<file path="src/rtl/ifr_pkg.sv">
// ifr_pkg: shared types and constants for the instruction-fetch responder.
//   ifr_resp_t  - one response pipeline entry {valid, err, rdata}
//   ifr_stall_e - wait-state injector FSM states
//   IfrLfsrTaps - 16-bit Fibonacci LFSR tap mask (taps 16,14,13,11)
package ifr_pkg;

  typedef struct packed {
    logic        valid;
    logic        err;
    logic [31:0] rdata;
  } ifr_resp_t;

  typedef enum logic {
    IfrIdle,
    IfrStall
  } ifr_stall_e;

  // Bits 15,13,12,10 of a left-shifting register correspond to taps 16,14,13,11.
  localparam logic [15:0] IfrLfsrTaps = 16'hB400;

endpackage

</file>
<file path="src/rtl/ifr_stall_gen.sv">
// ifr_stall_gen: pseudo-random wait-state injector for the fetch responder.
// Only present when the build defines IFR_STALL_EN; the top ties stall low otherwise.
// Ports:
//   clk_sys_i    in  1  system clock
//   rst_sys_ni   in  1  async reset, active low
//   instr_req_i  in  1  core fetch request (a stall only starts while a request is pending)
//   stall_o      out 1  registered; high for 1..4 cycles per stall episode
`ifdef IFR_STALL_EN
module ifr_stall_gen
  import ifr_pkg::*;
#(
  parameter logic [15:0] StallSeed = 16'hACE1
) (
  input  logic clk_sys_i,
  input  logic rst_sys_ni,
  input  logic instr_req_i,
  output logic stall_o
);

  logic [15:0] lfsr_q;
  logic [2:0]  cnt_q;
  ifr_stall_e  state_q;

  always_ff @(posedge clk_sys_i or negedge rst_sys_ni) begin
    if (!rst_sys_ni) begin
      lfsr_q  <= StallSeed;
      cnt_q   <= '0;
      state_q <= IfrIdle;
      stall_o <= 1'b0;
    end else begin
      lfsr_q <= {lfsr_q[14:0], ^(lfsr_q & IfrLfsrTaps)};
      unique case (state_q)
        IfrIdle: begin
          if (instr_req_i && (lfsr_q[3:0] == 4'h0)) begin
            state_q <= IfrStall;
            cnt_q   <= {1'b0, lfsr_q[5:4]} + 3'd1;
            stall_o <= 1'b1;
          end
        end
        IfrStall: begin
          cnt_q <= cnt_q - 3'd1;
          // Leaving on the last count keeps stall_o high for exactly the loaded length.
          if (cnt_q == 3'd1) begin
            state_q <= IfrIdle;
            stall_o <= 1'b0;
          end
        end
        default: begin
          state_q <= IfrIdle;
          stall_o <= 1'b0;
        end
      endcase
    end
  end

endmodule
`endif

</file>
<file path="src/rtl/instr_fetch_responder.sv">
// instr_fetch_responder: memory-side responder for the Ibex instruction-fetch
// req/gnt/rvalid interface. Grants fetches under an outstanding limit, drives the
// read-only RAM port, and returns rdata/err in order RespLatency cycles after grant.
// Misaligned or out-of-window fetches get a bus error and never touch the RAM.
// Optional feature: define IFR_STALL_EN to insert random wait states (ifr_stall_gen).
// Ports:
//   clk_sys_i, rst_sys_ni            clock, async active-low reset
//   instr_req_i, instr_addr_i        core fetch request / byte address
//   instr_gnt_o                      request accepted this cycle (combinational)
//   instr_rvalid_o, instr_rdata_o,
//   instr_err_o                      in-order response; rdata 0 on error
//   mem_req_o, mem_addr_o            RAM read-port request / byte address
//   mem_rdata_i                      RAM data, valid the cycle after mem_req_o
//   busy_o                           fetches outstanding
module instr_fetch_responder
  import ifr_pkg::*;
#(
  parameter logic [31:0] BaseAddr       = 32'h0000_0000,
  parameter int unsigned SizeBytes      = 2 * 1024 * 1024,
  parameter int unsigned RespLatency    = 1,
  parameter int unsigned MaxOutstanding = 2,
  parameter logic [15:0] StallSeed      = 16'hACE1
) (
  input  logic        clk_sys_i,
  input  logic        rst_sys_ni,
  input  logic        instr_req_i,
  input  logic [31:0] instr_addr_i,
  output logic        instr_gnt_o,
  output logic        instr_rvalid_o,
  output logic [31:0] instr_rdata_o,
  output logic        instr_err_o,
  output logic        mem_req_o,
  output logic [31:0] mem_addr_o,
  input  logic [31:0] mem_rdata_i,
  output logic        busy_o
);

  localparam int unsigned     CntW    = $clog2(MaxOutstanding + 1);
  localparam logic [CntW-1:0] CntMax  = CntW'(MaxOutstanding);
  localparam logic [31:0]     WinMask = ~(SizeBytes - 32'd1);

  if (RespLatency < 1) begin : g_bad_latency
    $error("RespLatency must be at least 1");
  end
  if ((MaxOutstanding < 1) || (MaxOutstanding > RespLatency + 1)) begin : g_bad_max
    $error("MaxOutstanding must be in 1..RespLatency+1");
  end
  if ((SizeBytes == 0) || ((SizeBytes & (SizeBytes - 1)) != 0)) begin : g_bad_size
    $error("SizeBytes must be a power of 2");
  end
  if (StallSeed == 16'h0) begin : g_bad_seed
    $error("StallSeed must be nonzero");
  end

  logic            stall;
  logic            gnt;
  logic            err_dec;
  logic            s1_valid_q, s1_err_q;
  ifr_resp_t       resp;
  logic [CntW-1:0] cnt_q, cnt_d;

`ifdef IFR_STALL_EN
  ifr_stall_gen #(
    .StallSeed(StallSeed)
  ) u_stall_gen (
    .clk_sys_i  (clk_sys_i),
    .rst_sys_ni (rst_sys_ni),
    .instr_req_i(instr_req_i),
    .stall_o    (stall)
  );
`else
  assign stall = 1'b0;
`endif

  assign err_dec = (instr_addr_i[1:0] != 2'b00) || ((instr_addr_i & WinMask) != BaseAddr);

  // A response retiring this cycle frees its slot for a same-cycle grant.
  assign gnt = instr_req_i && !stall && ((cnt_q < CntMax) || resp.valid);

  assign instr_gnt_o = gnt;
  assign mem_req_o   = gnt && !err_dec;
  assign mem_addr_o  = instr_addr_i;

  // Entry 1: {valid, err} captured at grant; RAM data is not yet available.
  always_ff @(posedge clk_sys_i or negedge rst_sys_ni) begin
    if (!rst_sys_ni) begin
      s1_valid_q <= 1'b0;
      s1_err_q   <= 1'b0;
    end else begin
      s1_valid_q <= gnt;
      s1_err_q   <= gnt && err_dec;
    end
  end

  if (RespLatency == 1) begin : g_lat1
    // RAM output is already aligned with entry 1, so no data flop is needed.
    always_comb begin
      resp.valid = s1_valid_q;
      resp.err   = s1_err_q;
      resp.rdata = (s1_valid_q && !s1_err_q) ? mem_rdata_i : '0;
    end
  end else begin : g_latn
    // pipe_q[k] is pipeline entry k+2; RAM data joins at entry 2.
    ifr_resp_t pipe_q [RespLatency-1];

    always_ff @(posedge clk_sys_i or negedge rst_sys_ni) begin
      if (!rst_sys_ni) begin
        for (int unsigned i = 0; i < RespLatency - 1; i++) begin
          pipe_q[i] <= '0;
        end
      end else begin
        pipe_q[0].valid <= s1_valid_q;
        pipe_q[0].err   <= s1_err_q;
        pipe_q[0].rdata <= (s1_valid_q && !s1_err_q) ? mem_rdata_i : '0;
        for (int unsigned i = 1; i < RespLatency - 1; i++) begin
          pipe_q[i] <= pipe_q[i-1];
        end
      end
    end

    assign resp = pipe_q[RespLatency-2];
  end

  assign instr_rvalid_o = resp.valid;
  assign instr_err_o    = resp.err;
  assign instr_rdata_o  = resp.rdata;

  always_comb begin
    cnt_d = cnt_q;
    if (gnt && !resp.valid) begin
      cnt_d = cnt_q + CntW'(1);
    end else if (!gnt && resp.valid) begin
      cnt_d = cnt_q - CntW'(1);
    end
  end

  always_ff @(posedge clk_sys_i or negedge rst_sys_ni) begin
    if (!rst_sys_ni) begin
      cnt_q <= '0;
    end else begin
      cnt_q <= cnt_d;
    end
  end

  assign busy_o = (cnt_q != '0);

  a_no_underflow: assert property (@(posedge clk_sys_i) disable iff (!rst_sys_ni)
    resp.valid |-> (cnt_q != '0));
  a_no_overflow: assert property (@(posedge clk_sys_i) disable iff (!rst_sys_ni)
    cnt_q <= CntMax);

endmodule
</file>
<file path="config.mk">
export PLATFORM = ihp-sg13g2
export DESIGN_NAME = instr_fetch_responder
export DESIGN_NICKNAME = d
export VERILOG_FILES = /design/src/rtl/ifr_pkg.sv /design/src/rtl/ifr_stall_gen.sv /design/src/rtl/instr_fetch_responder.sv
export SDC_FILE = /design/constraint.sdc
export NUM_CORES = 1
export LEC_CHECK = 0
export ABC_AREA = 1
export BUFFER_PORTS_ARGS = -buffer_cell sg13g2_buf_1
export CAP_MARGIN = 10
export CORE_UTILIZATION = 28
export CTS_BUF_LIST = sg13g2_buf_2 sg13g2_buf_4 sg13g2_buf_8
export CTS_CLUSTER_SIZE = 6
export DETAILED_ROUTE_END_ITERATION = 7
export PLACE_DENSITY = 0.86
export SYNTH_ARGS = -nofsm -noshare
export SYNTH_HDL_FRONTEND = slang
export SYNTH_HIERARCHICAL = 1
export SYNTH_SLANG_ARGS = --single-unit
</file>
<file path="constraint.sdc">
create_clock -name clk_sys_i -period 0.8 [get_ports clk_sys_i]
set_input_delay 0.16 -clock clk_sys_i [delete_from_list [all_inputs] [get_ports clk_sys_i]]
set_output_delay 0.16 -clock clk_sys_i [all_outputs]
set_load 0.005 [all_outputs]
</file>
Word-level counts from Yosys, hierarchy flattened

Cells that the tools add are included.

Flip-flop bits (word level): 4
Input port bits: 67
Output and inout port bits: 69
Word-level logic and storage cells: 25

Add/subtract/negate cells: 2
Order comparisons: 1
Multiplexer cells: 3
Reduce and logical (&&, ||, !) cells: 16

Operator list:

| cell                                                                | count |
|---|---|
| 32-bit 2-to-1 mux                                                   | 1 |
| 32-bit nonzero test                                                 | 1 |
| 1-bit logical AND                                                   | 6 |
| 2-bit nonzero test                                                  | 3 |
| 1-bit logical NOT                                                   | 4 |
| 2-bit 2-to-1 mux                                                    | 2 |
| 2-bit by 1-bit adder with 2-bit output (second input constant)      | 1 |
| 1-bit logical OR                                                    | 2 |
| 2-bit < comparator (second input constant)                          | 1 |
| 2-bit by 1-bit subtractor with 2-bit output (second input constant) | 1 |

Longest topological paths before layout

Gate-level depths: netlist (run 1).

Depth after elaboration: 7
Gate-level depth with buffers: 6
Mapped depth without buffers: 6

Worst setup path before layout (run 1)

OpenSTA, ideal clock, no wires.

Kind: register to output
Start: register s1_valid_q, in the netlist instr_rvalid_o
End: output port mem_req_o
Data arrival time: 0.510 ns
Data required time: 0.640 ns
Setup slack: 0.130 ns
Stages on the path, launching flop included: 4
Buffers on the path: 0
Cells stage by stage: dfrbpq_1 -> inv_2 -> a21oi_1 -> and3_1

Word-level cells in the longest chain between the ends: 3

RTL lines:

| item                   | RTL line                    | RTL |
|---|---|---|
| from (decl)            | instr_fetch_responder.sv:58 | `logic s1_valid_q, s1_err_q;` |
| from (signal assigned) | instr_fetch_responder.sv:90 | `s1_valid_q <= gnt;` |
| 1-bit logical OR       | instr_fetch_responder.sv:78 | `assign gnt = instr_req_i && !stall && ((cnt_q < CntMax) \|\| resp.valid);` |
| 1-bit logical AND      | instr_fetch_responder.sv:78 |  |
| via instr_gnt_o        | instr_fetch_responder.sv:28 | `output logic instr_gnt_o,` |
| 1-bit logical AND      | instr_fetch_responder.sv:81 | `assign mem_req_o = gnt && !err_dec;` |
| to (decl)              | instr_fetch_responder.sv:32 | `output logic mem_req_o,` |

The timed path passes the listed nets, and every way through them passes these cells.

Worst setup path in the final report (run 1)

Start: register s1_err_q, in the netlist instr_err_o
End: output port instr_rdata_o[23]

Word-level cells in the longest chain between the ends: 3

RTL lines:

| item                   | RTL line                     | RTL |
|---|---|---|
| from (decl)            | instr_fetch_responder.sv:58  |  |
| from (signal assigned) | instr_fetch_responder.sv:91  | `s1_err_q <= gnt && err_dec;` |
| 1-bit logical NOT      | instr_fetch_responder.sv:100 | `resp.rdata = (s1_valid_q && !s1_err_q) ? mem_rdata_i : '0;` |
| 1-bit logical AND      | instr_fetch_responder.sv:100 |  |
| 32-bit 2-to-1 mux      | instr_fetch_responder.sv:100 |  |
| to (decl)              | instr_fetch_responder.sv:30  | `output logic [31:0] instr_rdata_o,` |

Every way passes these cells.

==> impl_metrics.toml, run 1 <==
[power_and_ir_drop]
power_frac_seq = 0.273
p_per_area_nw_per_um2 = 831
ir_drop_mv = 4.06
leakage_nw = 163
p_sw_frac = 0.345
power_frac_clock = 0.084
p_comb_frac = 0.643
finalPower_mw = 1.55
power_switching_mw = 0.535
internal_power_mw = 1.02

[layout]
stdcell_count = 179
layout-drive-gt1-share = 0.480
final_common_cell = "buf_1"
design_area_sq_um = 1870
multi_input_area_sq_um = 642
diodes = 0
synthToLayoutAreaGrowth_pct = 48.6
mostFrequentLayoutCells = "70 x buf_1, 38 x buf_2, 31 x nor2b_2"
final_nets = 248
fillers = 289
regArea_sq_um = 198

[critical_path]
cp-start-kind = "flop"
worstPathCellList = "nand2b_2 > buf_8 > buf_8 > nor2b_1 > buf_2"
slowest_stage = "dfrbpq_1"
critPathKind = "flop to primary output"
crit_top_cell = "buf_8"
end_kind = "primary output"
cp_max_fo = 7
critPathMaxStageDelay_ns = 0.18
crit_arrival_ns = 0.74
critPathRequiredTime_ns = 0.64

[sta]
fin_skew_ns = 0.000377
slew_headroom = 0.956
worst_pin_slew_ns = 0.110
max_freq_mhz = 1110
drv_fanout = 0
setup_viol = 33
rsz0062_at_grt = "true"
hold_violations = 0
post-route-min-period_ns = 0.905
report.final.slew_viol_count = 0
finalWorstSetupSlack_ns = -0.105
fin_crit_sh = 1.13
setup_tns_ns = -2.80

[synthesis]
synth_nets = 169
syn_avg_cell_area_sq_um = 12.3
synth-seq-area-share = 0.156
netlist_instances = 102
ys_types = 20
ys_seq_elements = 4
yosysWarnings = 3
synth_area_sq_um = 1260
synthFlopType = "dfrbpq_1"

[placed_design]
post-place-ws_ns = -0.00852
port_buffers = 97
dp.cells = 172
placed_area_sq_um = 1660
place_hpwl_um = 3760
gp_congestion = 0.575

[grt]
overflow = 0
grt_pass1_wl_um = 6180
grt_use_total = 0.0555
grt_pass1_vias = 822
grt_max_degree = 9
grt_antenna_before_repair = 0

[clocking]
h-tree-depth = 1
clk_latency_ns = 0.14
tritoncts = "done"
cts_sinks = 4
clockBufferDepth = 2
root_buffer = "buf_2"
holdBufCountCts = 0
cts_buffers = 3
path_clk_slew_ns = 0.03

[flow_run]
cap_viol_max_count = 0

[routing]
vias_per_cell = 4.36
routed-via-count = 781
dr.pass1.iters = 3
drc = 0
drt_iter0_markers = 39
drt-total-wl_um = 4310
wl_per_cell_um = 24.1
route.antenna.remaining_nets = 0

[run_status]
violations = "setup timing"
outcome = "finished, violations left"

[floorplan]
start_util = 0.293
core_sq_um = 4290
die_h_um = 102
io_pins = 136
die_w_um = 102
die-area_sq_um = 10400
num_rows = 17
nWellTaps = 0

[worst_hold_path]
min_path_type = "input pin to asynchronous set/reset pin"
-- registers in the layout (all words and copies together), names as in the netlist --
signal and cells:
cnt_q 2, instr_err_o 1, instr_rvalid_o 1
-- per-stage QoR --
| stage | hold slack, ns | util |
|---|---|---|
| 2_1_floorplan | 0.257 | - |
| 3_3_place_gp | 0.312 | 0.386 |
| 3_5_place_dp | 0.318 | 0.386 |
| 4_1_cts | 0.263 | 0.429 |
| 5_1_grt | 0.257 | 0.436 |
| 6_report | 0.258 | 0.436 |
-- final timing paths --
check	startpoint	endpoint	slack, ns	cells past startpoint
setup reg to reg	instr_rvalid_o$_DFF_PN0_	cnt_q[1]$_DFFE_PN0P_	0.09	7
min in group clk_sys_i	instr_req_i	instr_rvalid_o$_DFF_PN0_	0.31	4
max in group asynchronous	rst_sys_ni	instr_err_o$_DFF_PN0_	0.52	1
hold reg to reg	cnt_q[0]$_DFFE_PN0P_	cnt_q[0]$_DFFE_PN0P_	0.33	2
hold / removal	rst_sys_ni	instr_rvalid_o$_DFF_PN0_	0.26	1
setup / recovery	instr_err_o$_DFF_PN0_	instr_rdata_o[23]	-0.10	5
-- synthesized netlist by cell type (2+ instances only) --
cell	count	area, sq um
inv_2	2	14.5
nand2_1	5	36.3
dfrbpq_1	4	196
a21oi_1	2	18.1
nor2b_1	3	27.2
inv_1	2	10.9
buf_1	32	232
nor2b_2	30	381
nand2_2	4	43.5
nor2_1	5	36.3
nor2_2	2	21.8
buf_16	3	136
-- worst max-delay path, delay by kind of cell (launching register included) --
family	cells	cell delay, ns
flip-flops	1	0.18
buffers and inverters	3	0.26
AND/OR/NAND/NOR	2	0.17
-- routing by layer --
layer	GRT usage	vias up	wire, um
Metal1	-	431	-
Metal2	0.165	344	2720
Metal3	0.0689	6	1590
Metal4	0.00234	0	7
Metal5	0	-	0
-- final cells by class --
type | instances | area share
clock buffers | 3 | 0.0146
inverters | 5 | 0.0194
flip-flops and latches | 4 | 0.106
multi-input cells | 57 | 0.344
repair buffers | 110 | 0.517
-- what timing repair did --
| action | in CTS | in global routing |
|---|---|---|
| endpoints found under the setup margin | 34 | 34 |
| gates resized for setup | 41 | 4 |
| pin swaps | 1 | 0 |
| setup buffers | 4 | 0 |
| gates cloned | 0 | 0 |
-- cell families after synthesis --
group	Yosys count	share of synthesized area
AOI/OAI and AO/OA	2	0.0144
xor gates and xnor gates	1	0.0115
buffers and inverters	41	0.341
DFF	4	0.156
and+or+nand+nor	54	0.478
-- power by group through the flow --
stage / logic (mW) / clock network [mW] / registers, mW
2_1_floorplan: 0.650 / 0 / 0.417
3_3_place_gp: 0.754 / 0 / 0.417
3_5_place_dp: 0.773 / 0 / 0.420
4_1_cts: 0.967 / 0.128 / 0.420
5_1_grt: 1.08 / 0.147 / 0.429
6_report: 0.998 / 0.130 / 0.424
Note: power is estimated with default switching activity, not from simulation.
==> run 2: changes to the inputs <==
--- a/config.mk
+++ b/config.mk
@@ -10,9 +10,9 @@
 export CAP_MARGIN = 10
 export CORE_UTILIZATION = 28
 export CTS_BUF_LIST = sg13g2_buf_2 sg13g2_buf_4 sg13g2_buf_8
-export CTS_CLUSTER_SIZE = 6
+export CTS_CLUSTER_SIZE = 4
 export DETAILED_ROUTE_END_ITERATION = 7
-export PLACE_DENSITY = 0.86
+export PLACE_DENSITY = 0.79
 export SYNTH_ARGS = -nofsm -noshare
 export SYNTH_HDL_FRONTEND = slang
 export SYNTH_HIERARCHICAL = 1
==> impl_metrics.toml, run 2 (synthesis gave the netlist of run 1 again) <==
[floorplan]
nWellTaps = 0
core_sq_um = 4290
start_util = 0.293
io_pins = 136
die_h_um = 102
die_w_um = 102
num_rows = 17
die-area_sq_um = 10400

[placed_design]
gp_congestion = 0.583
placed_area_sq_um = 1660
port_buffers = 97
post-place-ws_ns = -0.00687
place_hpwl_um = 3780

[power_and_ir_drop]
p_comb_frac = 0.659
power_frac_clock = 0.077
ir_drop_mv = 14.9
internal_power_mw = 1.06
power_frac_seq = 0.264
p_per_area_nw_per_um2 = 825
leakage_nw = 158
power_switching_mw = 0.528
p_sw_frac = 0.333

[routing]
dr.pass1.iters = 4
drt-total-wl_um = 4370
vias_per_cell = 4.39
wl_per_cell_um = 23.7
drc = 0
routed-via-count = 808
drt_iter0_markers = 36
route.antenna.remaining_nets = 0

[critical_path]
cp_max_fo = 8
crit_arrival_ns = 0.73
critPathKind = "flop to primary output"
end_kind = "primary output"
critPathRequiredTime_ns = 0.64
cp-start-kind = "flop"

[grt]
grt_pass1_wl_um = 6360
grt_max_degree = 9
metal2_usage = 0.171
metal4_usage = 0.00188
grt_use_total = 0.0569
top_usage_layer = "Metal2"
overflow = 0
grt_antenna_before_repair = 0
metal3_usage = 0.0699
grt_pass1_vias = 827

[clocking]
root_buffer = "buf_2"
clk_latency_ns = 0.13
h-tree-depth = 1
cts_sinks = 4
path_clk_slew_ns = 0.03
tritoncts = "done"
holdBufCountCts = 0
clockBufferDepth = 2
cts_buffers = 3

[run_status]
violations = "setup timing"
outcome = "finished, violations left"

[sta]
report.final.slew_viol_count = 0
rsz0062_at_grt = "true"
hold_violations = 0
worst_pin_slew_ns = 0.107
slew_headroom = 0.957
max_freq_mhz = 1120
fin_crit_sh = 1.12
timing.hold.ws_ns = 0.262
finalWorstSetupSlack_ns = -0.0923
setup_viol = 32
post-route-min-period_ns = 0.892
drv_fanout = 0
fin_skew_ns = 0.000425

[flow_run]
cap_viol_max_count = 0

[layout]
diodes = 0
mostFrequentLayoutCells = "74 x buf_1, 38 x buf_2, 31 x nor2b_2"
regMostFlops = "cnt_q"
layout-drive-gt1-share = 0.473
final_common_cell = "buf_1"
final_nets = 253
synthToLayoutAreaGrowth_pct = 52.8
largest_register_ffs = 2
design_area_sq_um = 1920

[worst_hold_path]
min_path_type = "input pin to asynchronous set/reset pin"
==> run 2: worst paths after layout <==
path                                           from                     to  slack [ns]  depth (start not counted)
setup / recovery              instr_err_o$_DFF_PN0_      instr_rdata_o[15]       -0.09                          5
hold / removal                           rst_sys_ni   cnt_q[0]$_DFFE_PN0P_        0.26                          1
setup reg to reg           instr_rvalid_o$_DFF_PN0_   cnt_q[1]$_DFFE_PN0P_        0.06                          8
hold reg to reg                cnt_q[0]$_DFFE_PN0P_   cnt_q[0]$_DFFE_PN0P_        0.32                          2
max in group asynchronous                rst_sys_ni  instr_err_o$_DFF_PN0_        0.52                          1
min in group clk_sys_i                  instr_req_i   cnt_q[0]$_DFFE_PN0P_        0.32                          4
==> run 2: repair_timing <==
item	4_1_cts	5_1_grt
setup endpoints to repair	32	34
setup buffers	4	2
gates resized for setup	43	6
pin swaps	1	0
endpoints found under the hold margin	0	0
==> run 2: critical path, stage by stage, from the launching register on <==
cell and delay, ns:
dfrbpq_1 0.17, nand2b_2 0.11, buf_8 0.10, buf_16 0.08
nor2b_2 0.05, buf_2 0.08
==> run 2: layout make-up <==
class | instances | area [sq um]
inverter | 5 | 36.3
timing repair buffer | 115 | 1020
sequential | 4 | 198
fill | 291 | 2370
clock buffer | 3 | 27.2
multi-input combinational | 57 | 642
==> run 2: power groups by stage <==
stage / sequential [mW] / clock, mW / combinational, mW
after global placement: 0.414 / 0 / 0.754
after detailed placement: 0.416 / 0 / 0.763
after floorplan: 0.417 / 0 / 0.650
after CTS: 0.419 / 0.125 / 0.993
final: 0.419 / 0.122 / 1.04
after global routing: 0.423 / 0.142 / 1.14
==> run 2: through the flow <==
| step | cells | power [mW] | TNS (ns) | util |
|---|---|---|---|---|
| 2_1_floorplan | 102 | 1.07 | 0 | - |
| 5_1_grt | 184 | 1.71 | -4.65 | 0.448 |
| 3_5_place_dp | 175 | 1.18 | -0.0237 | 0.388 |
| 4_1_cts | 182 | 1.54 | -2.65 | 0.437 |
| 3_3_place_gp | 175 | 1.17 | 0 | 0.388 |
| 6_report | 184 | 1.58 | -2.56 | 0.448 |
==> run 2: metal layers <==
| metal | vias to the layer above | wire [um] | share of wire |
|---|---|---|---|
| Metal1 | 439 | - | - |
| Metal2 | 357 | 2680 | 0.61 |
| Metal3 | 12 | 1660 | 0.38 |
| Metal4 | 0 | 32 | 0.0073 |
| Metal5 | - | 0 | 0 |
==> run 3: changes to the inputs <==
--- a/config.mk
+++ b/config.mk
@@ -13,6 +13,7 @@
 export CTS_CLUSTER_SIZE = 4
 export DETAILED_ROUTE_END_ITERATION = 7
 export PLACE_DENSITY = 0.79
+export REMOVE_ABC_BUFFERS = 1
 export SYNTH_ARGS = -nofsm -noshare
 export SYNTH_HDL_FRONTEND = slang
 export SYNTH_HIERARCHICAL = 1
==> impl_metrics.toml, run 3 (synthesis gave the netlist of run 1 again) <==
[run_status]
outcome = "finished, violations left"
violations = "setup timing"

[critical_path]
r2r-start = "instr_rvalid_o$_DFF_PN0_"
ff2ff_setup_slack_ns = 0.04
r2r_cells = 8
crit_arrival_ns = 0.74
timing.rr.end = "cnt_q[1]$_DFFE_PN0P_"
critPathKind = "flop to primary output"
crit_path_start = "instr_err_o$_DFF_PN0_"
cp-start-kind = "flop"
cp_max_fo = 7
end_kind = "primary output"
critPathCapture = "instr_rdata_o[15]"
critPathRequiredTime_ns = 0.64

[sta]
report.final.slew_viol_count = 0
setup_viol = 34
drv_fanout = 0
post-route-min-period_ns = 0.905
max_freq_mhz = 1110
worst_pin_slew_ns = 0.110
hold_violations = 0
slew_headroom = 0.956
setup_tns_ns = -3.06
rsz0062_at_grt = "true"
finalWorstSetupSlack_ns = -0.105
fin_crit_sh = 1.13
fin_skew_ns = 0.00193

[floorplan]
die_w_um = 102
num_rows = 17
nWellTaps = 0
die-area_sq_um = 10400
io_pins = 136
start_util = 0.293
die_h_um = 102
core_sq_um = 4290

[power_and_ir_drop]
p_comb_frac = 0.685
power_switching_mw = 0.552
p_sw_frac = 0.323
power_frac_seq = 0.245
power_frac_clock = 0.070
leakage_nw = 160
internal_power_mw = 1.16
p_per_area_nw_per_um2 = 849
ir_drop_mv = 7.87

[clocking]
cts_buffers = 3
root_buffer = "buf_2"
clk_latency_ns = 0.13
h-tree-depth = 1
path_clk_slew_ns = 0.03
cts_sinks = 4
tritoncts = "done"
clockBufferDepth = 2

[layout]
final_nets = 255
final_common_cell = "buf_1"
synthToLayoutAreaGrowth_pct = 59.9
design_area_sq_um = 2010
diodes = 0
largest_register_ffs = 2
fillers = 270
mostFrequentLayoutCells = "75 x buf_1, 37 x buf_2, 31 x nor2b_2"
layout-drive-gt1-share = 0.484
regMostFlops = "cnt_q"

[routing]
drt-total-wl_um = 4690
drt_iter0_markers = 15
routed-via-count = 795
wl_per_cell_um = 25.2
dr.pass1.iters = 3
route.antenna.remaining_nets = 0
wl_metal4_um = 3
wl_metal2_um = 2150
vias_per_cell = 4.27
drc = 0
wl_metal3_um = 2540

[worst_hold_path]
min_path_type = "input pin to asynchronous set/reset pin"

[placed_design]
place_hpwl_um = 3990
placed_area_sq_um = 1690
port_buffers = 97
gp_congestion = 0.600

[grt]
grt_use_total = 0.0595
grt_max_degree = 9
overflow = 0
grt_pass1_vias = 904
grt_antenna_before_repair = 0
grt_pass1_wl_um = 6690

[flow_run]
cap_viol_max_count = 0
run 3: cell types whose count changed in the layout (fill, tap and decap cells not counted), sizes merged:
cell | before | now
buf | 118 | 120
run 3: timing repair:
action	CTS	global route
hold buffers	0	0
setup buffers	12	1
setup endpoints to repair	34	37
gates resized for setup	35	10
pin swaps	1	0
hold endpoints to repair	0	0
run 3: worst min path at each step:
stage | startpoint | endpoint | slack [ns] | depth (start not counted)
final | rst_sys_ni | cnt_q[1]$_DFFE_PN0P_ | 0.26 | 1
after global routing | rst_sys_ni | cnt_q[0]$_DFFE_PN0P_ | 0.26 | 1
after CTS | rst_sys_ni | instr_rvalid_o$_DFF_PN0_ | 0.26 | 1
after detailed placement | instr_addr_i[10] | mem_addr_o[10] | 0.32 | 0
after global placement | cnt_q[0]$_DFFE_PN0P_ | cnt_q[0]$_DFFE_PN0P_ | 0.32 | 2
after floorplan | rst_sys_ni | cnt_q[0]$_DFFE_PN0P_ | 0.26 | 0
run 3: area by class of cell:
type                       instances  area (sq um)  share of cell area
inverter                           5          36.3              0.0181
multi-input combinational         57           651               0.324
clock buffer                       3          27.2              0.0135
timing repair buffer             117          1100               0.546
sequential                         4           198              0.0984
run 3: stage by stage:
| step | worst slack, ns | power, mW | hold slack [ns] | util | instances |
|---|---|---|---|---|---|
| 5_1_grt | -0.164 | 1.83 | 0.264 | 0.469 | 186 |
| 4_1_cts | -0.106 | 1.62 | 0.262 | 0.451 | 185 |
| 6_report | -0.105 | 1.71 | 0.265 | 0.469 | 186 |
| 3_3_place_gp | 0.0151 | 1.25 | 0.315 | 0.395 | 170 |
| 3_5_place_dp | -0.00153 | 1.27 | 0.320 | 0.395 | 170 |
| 2_1_floorplan | -0.137 | 0.824 | 0.257 | - | 66 |
run 3: critical path, stage by stage (launching register included):
cell and delay (ns):
dfrbpq_1 0.17, nand2b_2 0.13, buf_8 0.11, buf_16 0.08, nor2b_2 0.05, buf_2 0.08
run 3: power by group through the flow:
stage                     sequential [mW]  clock, mW  combinational, mW
after floorplan                     0.417          0              0.407
after global placement              0.416          0              0.835
after detailed placement            0.420          0              0.849
after CTS                           0.418      0.122               1.08
after global routing                0.423      0.134               1.27
final                               0.418      0.120               1.17
run 3: metal layers:
layer	GRT usage	share of wire	vias to the layer above
Metal3	0.118	0.54	2
Metal2	0.119	0.46	351
Metal1	-	-	442
Metal5	0	0	-
Metal4	0	0.00064	0
